File: config.mk
export PLATFORM = asap7
export DESIGN_NAME = sha_block_fifo_flat
export DESIGN_NICKNAME = d
export VERILOG_FILES = /design/src/rtl/sha_block_fifo_pkg.sv /design/src/rtl/sha_block_fifo_if.sv /design/src/rtl/sha_block_fifo_ctrl.sv /design/src/rtl/sha_block_fifo.sv /design/src/flat_wrapper.sv
export SDC_FILE = /design/constraint.sdc
export NUM_CORES = 2
export LEC_CHECK = 0
export BUFFER_PORTS_ARGS = -buffer_cell BUFx2_ASAP7_75t_R
export CAP_MARGIN = 10
export CELL_PAD_IN_SITES_DETAIL_PLACEMENT = 0
export CELL_PAD_IN_SITES_GLOBAL_PLACEMENT = 1
export CORE_ASPECT_RATIO = 0.9
export CORE_MARGIN = 1
export CORE_UTILIZATION = 49
export CORNER = BC
export DETAILED_ROUTE_END_ITERATION = 10
export HOLD_SLACK_MARGIN = 2.0
export PLACE_DENSITY_LB_ADDON = 0.1
export RECOVER_POWER = 50
export SYNTH_ARGS = -nofsm -noshare
export SYNTH_HDL_FRONTEND = slang
export SYNTH_SLANG_ARGS = --single-unit
File: constraint.sdc
# times in ps, capacitances in fF
create_clock -name CLK -period 250 [get_ports CLK]
set_clock_uncertainty 5 [all_clocks]
set_input_delay 50 -clock CLK [delete_from_list [all_inputs] [get_ports CLK]]
set_output_delay 50 -clock CLK [all_outputs]
set_load 2 [all_outputs]
File: src/rtl/sha_block_fifo_pkg.sv
// sha_block_pkg: shared widths, default depth and pointer/count sizing for the block FIFO.
package sha_block_pkg;
  localparam int SHA_BLOCK_W_352 = 352;
  localparam int SHA_BLOCK_W_512 = 512;
  localparam int SHA_BLOCK_DEPTH_DEF = 4;
  localparam int SHA_BLOCK_AW_DEF = $clog2(SHA_BLOCK_DEPTH_DEF);
  typedef logic [SHA_BLOCK_AW_DEF-1:0] sha_ptr_t;
  typedef logic [SHA_BLOCK_AW_DEF:0] sha_cnt_t;
  function automatic int sha_ptr_w(input int depth);
    return $clog2(depth);
  endfunction
endpackage

File: src/rtl/sha_block_fifo_if.sv
// sha_block_fifo_if: producer/consumer handshake bundle; slave = FIFO side, master = user side.
interface sha_block_fifo_if import sha_block_pkg::*; #(
  parameter int BLOCK_W = SHA_BLOCK_W_352,
  parameter int DEPTH = SHA_BLOCK_DEPTH_DEF
);
  localparam int AW = sha_ptr_w(DEPTH);
  logic wr_valid, wr_ready, rd_valid, rd_ready, overflow;
  logic [BLOCK_W-1:0] block_in, block_out;
  logic [AW:0] count;
  modport slave (input wr_valid, block_in, rd_ready, output wr_ready, rd_valid, block_out, count, overflow);
  modport master (output wr_valid, block_in, rd_ready, input wr_ready, rd_valid, block_out, count, overflow);
endinterface

File: src/rtl/sha_block_fifo_ctrl.sv
// sha_block_fifo_ctrl: pointers, occupancy, ready/valid and sticky overflow for the block FIFO.
// SHA_BLOCK_FIFO_BYPASS_EN adds a zero-latency pass-through when empty.
module sha_block_fifo_ctrl import sha_block_pkg::*; #(
  parameter int DEPTH = SHA_BLOCK_DEPTH_DEF
) (
  input  logic CLK,
  input  logic RST,
  input  logic clear,
  input  logic wr_valid_i,
  input  logic rd_ready_i,
  output logic wr_en_o,
  output logic byp_o,
  output logic wr_ready_o,
  output logic rd_avail_o,
  output logic overflow_o,
  output logic [sha_ptr_w(DEPTH)-1:0] wr_ptr_o,
  output logic [sha_ptr_w(DEPTH)-1:0] rd_ptr_o,
  output logic [sha_ptr_w(DEPTH):0] count_o
);
  localparam int AW = sha_ptr_w(DEPTH);
  logic [AW-1:0] wr_ptr_q, wr_ptr_d, rd_ptr_q, rd_ptr_d;
  logic [AW:0] count_q, count_d;
  logic overflow_q, overflow_d, rd_en;
  assign wr_ready_o = count_q != (AW+1)'(DEPTH);
  assign rd_avail_o = count_q != '0;
`ifdef SHA_BLOCK_FIFO_BYPASS_EN
  assign byp_o = (count_q == '0) && wr_valid_i && rd_ready_i;
`else
  assign byp_o = 1'b0;
`endif
  // a bypassed block is consumed directly and never touches storage
  assign wr_en_o = wr_valid_i && wr_ready_o && !byp_o && !clear;
  assign rd_en = rd_avail_o && rd_ready_i && !clear;
  always_comb begin
    wr_ptr_d = clear ? '0 : wr_ptr_q + AW'(wr_en_o);
    rd_ptr_d = clear ? '0 : rd_ptr_q + AW'(rd_en);
    count_d = clear ? '0 : count_q + (AW+1)'(wr_en_o) - (AW+1)'(rd_en);
    overflow_d = clear ? 1'b0 : overflow_q | (wr_valid_i & ~wr_ready_o);
  end
  always_ff @(posedge CLK or negedge RST) begin
    if (!RST) begin
      wr_ptr_q <= '0;
      rd_ptr_q <= '0;
      count_q <= '0;
      overflow_q <= 1'b0;
    end else begin
      wr_ptr_q <= wr_ptr_d;
      rd_ptr_q <= rd_ptr_d;
      count_q <= count_d;
      overflow_q <= overflow_d;
    end
  end
  assign wr_ptr_o = wr_ptr_q;
  assign rd_ptr_o = rd_ptr_q;
  assign count_o = count_q;
  assign overflow_o = overflow_q;
endmodule

File: src/rtl/sha_block_fifo.sv
// sha_block_fifo: DEPTH-entry first-word-fall-through buffer of message blocks between expander and round cores.
// SHA_BLOCK_FIFO_BYPASS_EN enables an empty-FIFO combinational pass-through.
module sha_block_fifo import sha_block_pkg::*; #(
  parameter int BLOCK_W = SHA_BLOCK_W_352,
  parameter int DEPTH = SHA_BLOCK_DEPTH_DEF
) (
  input logic CLK,
  input logic RST,
  input logic clear,
  sha_block_fifo_if.slave bus
);
  localparam int AW = sha_ptr_w(DEPTH);
  logic [BLOCK_W-1:0] mem_q [DEPTH];
  logic [AW-1:0] wr_ptr, rd_ptr;
  logic wr_en, byp, rd_avail;
  sha_block_fifo_ctrl #(.DEPTH(DEPTH)) u_ctrl (
    .CLK(CLK),
    .RST(RST),
    .clear(clear),
    .wr_valid_i(bus.wr_valid),
    .rd_ready_i(bus.rd_ready),
    .wr_en_o(wr_en),
    .byp_o(byp),
    .wr_ready_o(bus.wr_ready),
    .rd_avail_o(rd_avail),
    .overflow_o(bus.overflow),
    .wr_ptr_o(wr_ptr),
    .rd_ptr_o(rd_ptr),
    .count_o(bus.count)
  );
  always_ff @(posedge CLK or negedge RST) begin
    if (!RST) begin
      for (int i = 0; i < DEPTH; i++) mem_q[i] <= '0;
    end else if (wr_en) begin
      mem_q[wr_ptr] <= bus.block_in;
    end
  end
  assign bus.rd_valid = rd_avail | byp;
  assign bus.block_out = byp ? bus.block_in : (rd_avail ? mem_q[rd_ptr] : '0);
endmodule

File: src/flat_wrapper.sv
// flat-port wrapper written by rule: the top's interface ports become plain ports
module sha_block_fifo_flat import sha_block_pkg::*;
#(
  parameter int BLOCK_W = SHA_BLOCK_W_352,
  parameter int DEPTH = SHA_BLOCK_DEPTH_DEF
)
  (CLK, RST, clear, bus_wr_valid, bus_block_in, bus_rd_ready, bus_wr_ready, bus_rd_valid, bus_block_out, bus_count, bus_overflow);
  sha_block_fifo_if #(.BLOCK_W(BLOCK_W), .DEPTH(DEPTH)) bus_i ();
  input logic CLK;
  input logic RST;
  input logic clear;
  input wire logic [$bits(bus_i.wr_valid)-1:0] bus_wr_valid;
  input wire logic [$bits(bus_i.block_in)-1:0] bus_block_in;
  input wire logic [$bits(bus_i.rd_ready)-1:0] bus_rd_ready;
  output wire logic [$bits(bus_i.wr_ready)-1:0] bus_wr_ready;
  output wire logic [$bits(bus_i.rd_valid)-1:0] bus_rd_valid;
  output wire logic [$bits(bus_i.block_out)-1:0] bus_block_out;
  output wire logic [$bits(bus_i.count)-1:0] bus_count;
  output wire logic [$bits(bus_i.overflow)-1:0] bus_overflow;
  assign bus_i.wr_valid = bus_wr_valid;
  assign bus_i.block_in = bus_block_in;
  assign bus_i.rd_ready = bus_rd_ready;
  assign bus_wr_ready = bus_i.wr_ready;
  assign bus_rd_valid = bus_i.rd_valid;
  assign bus_block_out = bus_i.block_out;
  assign bus_count = bus_i.count;
  assign bus_overflow = bus_i.overflow;
  sha_block_fifo #(.BLOCK_W(BLOCK_W), .DEPTH(DEPTH)) u_core (.CLK(CLK), .RST(RST), .clear(clear), .bus(bus_i));
endmodule
==> summary.md <==
| Metric | Value |
|---|---|
| Die height | `46.69 um` |
| Vias in the first global route | `78.56k` |
| Avg WL per Cell | `2.792 um` |
| Final Setup Violations | `1,134` |
| VDD IR-drop max | `11.08 mV` |
| Total of max-cap violations | `0` |
| Pin count of the biggest net entering global routing | `117` |
| Slowest stage cell, crit path | `OA211x2` |
| Crit path cell chain | `BUFx3 > BUFx3 > BUFx3 > OA211x2 > OA21x2 > BUFx2` |
| Clk slew on worst S/H paths | `22 ps` |
| Final Hold Vio Count | `0` |
| All-Layer GR Usage | `15.37%` |
| Clock Power Share | `18.4%` |
| Seq cells post-synth | `1,416` |
| DRT iter0 DRCs | `2,603` |
| Critical Path Sink Type | `output port` |
| CP dominant cell by count | `BUFx3` |
| Via count | `90.52k` |
| CP Launch Type | `flop` |
| Reg power frac | `37.0%` |
| Failing checks | `slew limit, setup timing` |
| CTS Buf Count | `75` |
| Yosys Warn Count | `1` |
| Fmax | `2921 MHz` |
| Die width | `51.66 um` |
| Total Nets Final | `11.38k` |
| Fin area | `1354 um2` |
| Cell Area, Synth | `1087 um2` |
| Pre-CTS setup slack | `-15.29 ps` |
| Critical path peak fanout | `33` |
| Register area | `536.8 um2` |
| Area Growth Syn to Fin | `24.49%` |
| Clock root cell | `BUFx16f` |
| LEAKAGE | `701.6 nW` |
| Int Pwr | `27.41 mW` |
| Combinational share of power | `44.6%` |
| Clock buffer depth | `3` |
| Die area | `2412 um2` |
| Initial Utilization | `49.18%` |
| Library cells used by synthesis | `26` |
| I/O Buffers | `714` |
| Via/cell ratio | `7.882` |
| Fin crit share | `137.0%` |
| Core Box Area | `2211 um2` |
| Routed WL | `32.07 mm` |
| Fin. max-slew vios | `74` |
| Switching Fraction | `34.37%` |
| Status | `finished with violations` |
| ANT cells | `0` |
| Top-level I/O count | `715` |
| Max-slew headroom | `-16.92%` |
| Placed cell areas | `1215 um2` |
| Placed insts | `10.10k` |
| Clock Sinks | `1,416` |
| Worst Setup Path Type | `flop to output port` |
| First-pass GRT wire length | `46.99 mm` |
| Actual slew at the worst max-slew pin | `374.1 ps` |
| Share of layout cells above drive strength 1 | `36.04%` |
| HP Class | `primary input to flop` |
| Syn avg cell area | `0.1386 um2` |
| Critical Path RT | `195 ps` |
| Post-Route Setup TNS | `-45,037 ps` |
| Post-Syn Instances | `7,847` |
| GPL Wtd Cong | `0.5868` |
| CP peak stage delay | `49 ps` |
| Reg2reg setup slack | `-87 ps` |
| Post-route insts no fill | `11.49k` |
| Fin worst setup slack | `-92.39 ps` |
| Pwr Density | `30,850 nW/um2` |
| CP arrival | `287 ps` |
| Residual DRC | `0` |
| Routed Antenna Nets | `0` |
| RSZ-0062 raised after global routing | `yes` |
| First-pass DRT Iterations | `4` |
| H-tree Lvls | `3` |
| Crit path time final | `342.4 ps` |
| GR Overflow Total | `0` |
| Detail Placement HPWL | `20.76 mm` |
| Footprint of the multi-input gates | `446.4 um2` |
| Row count | `165` |
| Sequential fraction of the synthesis area | `49.36%` |
| Worst-skew pair later-pin latency | `80 ps` |
| # fillers | `11.96k` |
| TritonCTS clock tree | `done` |
| P_sw | `14.35 mW` |
power groups by stage:
stage                     combinational [mW]  sequential [mW]  clock (mW)
after floorplan                         13.8             15.4           0
after global placement                  17.4             15.6           0
after detailed placement                17.5             15.6           0
after CTS                               18.2             15.5        7.69
after global routing                    19.4             15.6        7.93
final                                   18.6             15.5        7.68
path summary, 6_finish.rpt:
check | startpoint | endpoint | cells past startpoint
max | u_core.u_ctrl.rd_ptr_o[1] | bus_block_out[48] | 6
min | bus_block_in[249] | u_core.mem_q[1305] | 5
max reg2reg | u_core.u_ctrl.count_o[2] | u_core.mem_q[1023] | 6
min reg2reg | u_core.mem_q[1006] | u_core.mem_q[1006] | 2
max in group asynchronous | RST | u_core.mem_q[395] | 5
min in group asynchronous | RST | u_core.mem_q[1225] | 4
routing by layer:
layer | global-route usage [%] | vias to the layer above | wire, um
M2 | 38.61 | 50830 | 11270
M1 | - | 31320 | -
M4 | 4.824 | 697 | 4890
M3 | 29.91 | 7658 | 14980
M5 | 2.517 | 12 | 904
M7 | 0 | - | 3
M6 | 0.06140 | 2 | 16
Yosys cell counts:
cell type | instances | share of area (%)
BUFx2 | 626 | 4.2
XNOR2x2 | 3 | 0.044
BUFx6f | 25 | 0.34
OA21x2 | 707 | 6.6
NOR2x2 | 1 | 0.013
BUFx3 | 77 | 0.62
AND4x1 | 4 | 0.038
DFFASRHQNx1 | 1416 | 49
OR3x1 | 359 | 2.9
OA211x2 | 705 | 7.6
BUFx4f | 16 | 0.17
INVx1 | 1066 | 4.3
AND5x1 | 1 | 0.011
INVx2 | 2 | 0.011
NAND3x1 | 2 | 0.029
OR4x1 | 1 | 0.0094
AOI21x1 | 352 | 3.8
AND2x2 | 4 | 0.032
NAND2x2 | 2 | 0.027
AND3x1 | 708 | 5.7
NAND2x1 | 705 | 5.7
INVx5 | 1 | 0.0094
FAx1 | 1 | 0.019
AND2x4 | 1 | 0.013
TIEHIx1 | 1 | 0.0040
AO21x1 | 1061 | 8.5
stage by stage:
stage	total power, mW	hold WS [ps]	utilization [%]
final	41.76	15.61	61.23
after detailed placement	33.11	42.48	54.94
after global routing	42.93	9.183	61.23
after global placement	32.99	42.40	54.94
after CTS	41.40	2.078	61.03
after floorplan	29.19	28.10	-
logic make-up (layout without fill, tap and decap cells):
logic type | Yosys count | count (layout) | share of synthesized area, %
fa+ha+maj | 1 | 1 | 0.01877
xor+xnor | 3 | 3 | 0.04425
compound gates | 2825 | 2825 | 26.51
buf+inv | 1813 | 3623 | 9.631
other cells | 1 | 1416 | 0.004022
simple gates | 1788 | 1788 | 14.43
flops | 1416 | 1416 | 49.36
placed cells by master (no fill, tap or decap), types with 11 or more instances in the layout:
master and count:
BUFx8 12, OA21x2 707, BUFx16f 11, AO21x1 1061, TIEHIx1 1416, OA211x2 705
AOI21x1 352, BUFx3 224, AND3x1 707, NAND2x1 702, BUFx4f 12, BUFx6f 206
BUFx2 1938, INVx1 1065, BUFx24 82, BUFx12f 45, DFFASRHQNx1 1416, OR3x1 359
timing repair:
| action | 4_1_cts | 5_1_grt |
|---|---|---|
| hold buffers | 1224 | 0 |
| setup endpoints to repair | 976 | 1517 |
| setup buffers | 17 | 8 |
| endpoints found under the hold margin | 1509 | 0 |
| cloned | 4 | 10 |
| pin swaps | 18 | 32 |
| gates resized for setup | 76 | 100 |
worst max-delay path, delay by kind of cell (launching register included):
kind,cells,cell delay (ps)
buffers and inverters,4,76
AO/OA/AOI/OAI,2,66
flip-flops,1,43
registers in the layout, summed over array words and instances, names as in the netlist:
name,cells
u_core.mem_q,1408
u_core.u_ctrl.count_o,3
u_core.u_ctrl.overflow_o,1
u_core.u_ctrl.rd_ptr_o,2
u_core.u_ctrl.wr_ptr_o,2
final cells by class:
type | count | share of cell area [%]
timing repair buffer | 2430 | 15.50
tap | 413 | 0.8897
clock inverter | 12 | 0.07432
tie | 1416 | 4.576
sequential | 1416 | 39.65
clock buffer | 112 | 2.838
multi-input combinational | 4617 | 32.97
inverter | 1069 | 3.489
No activity file was read; power rests on OpenSTA's default activity.
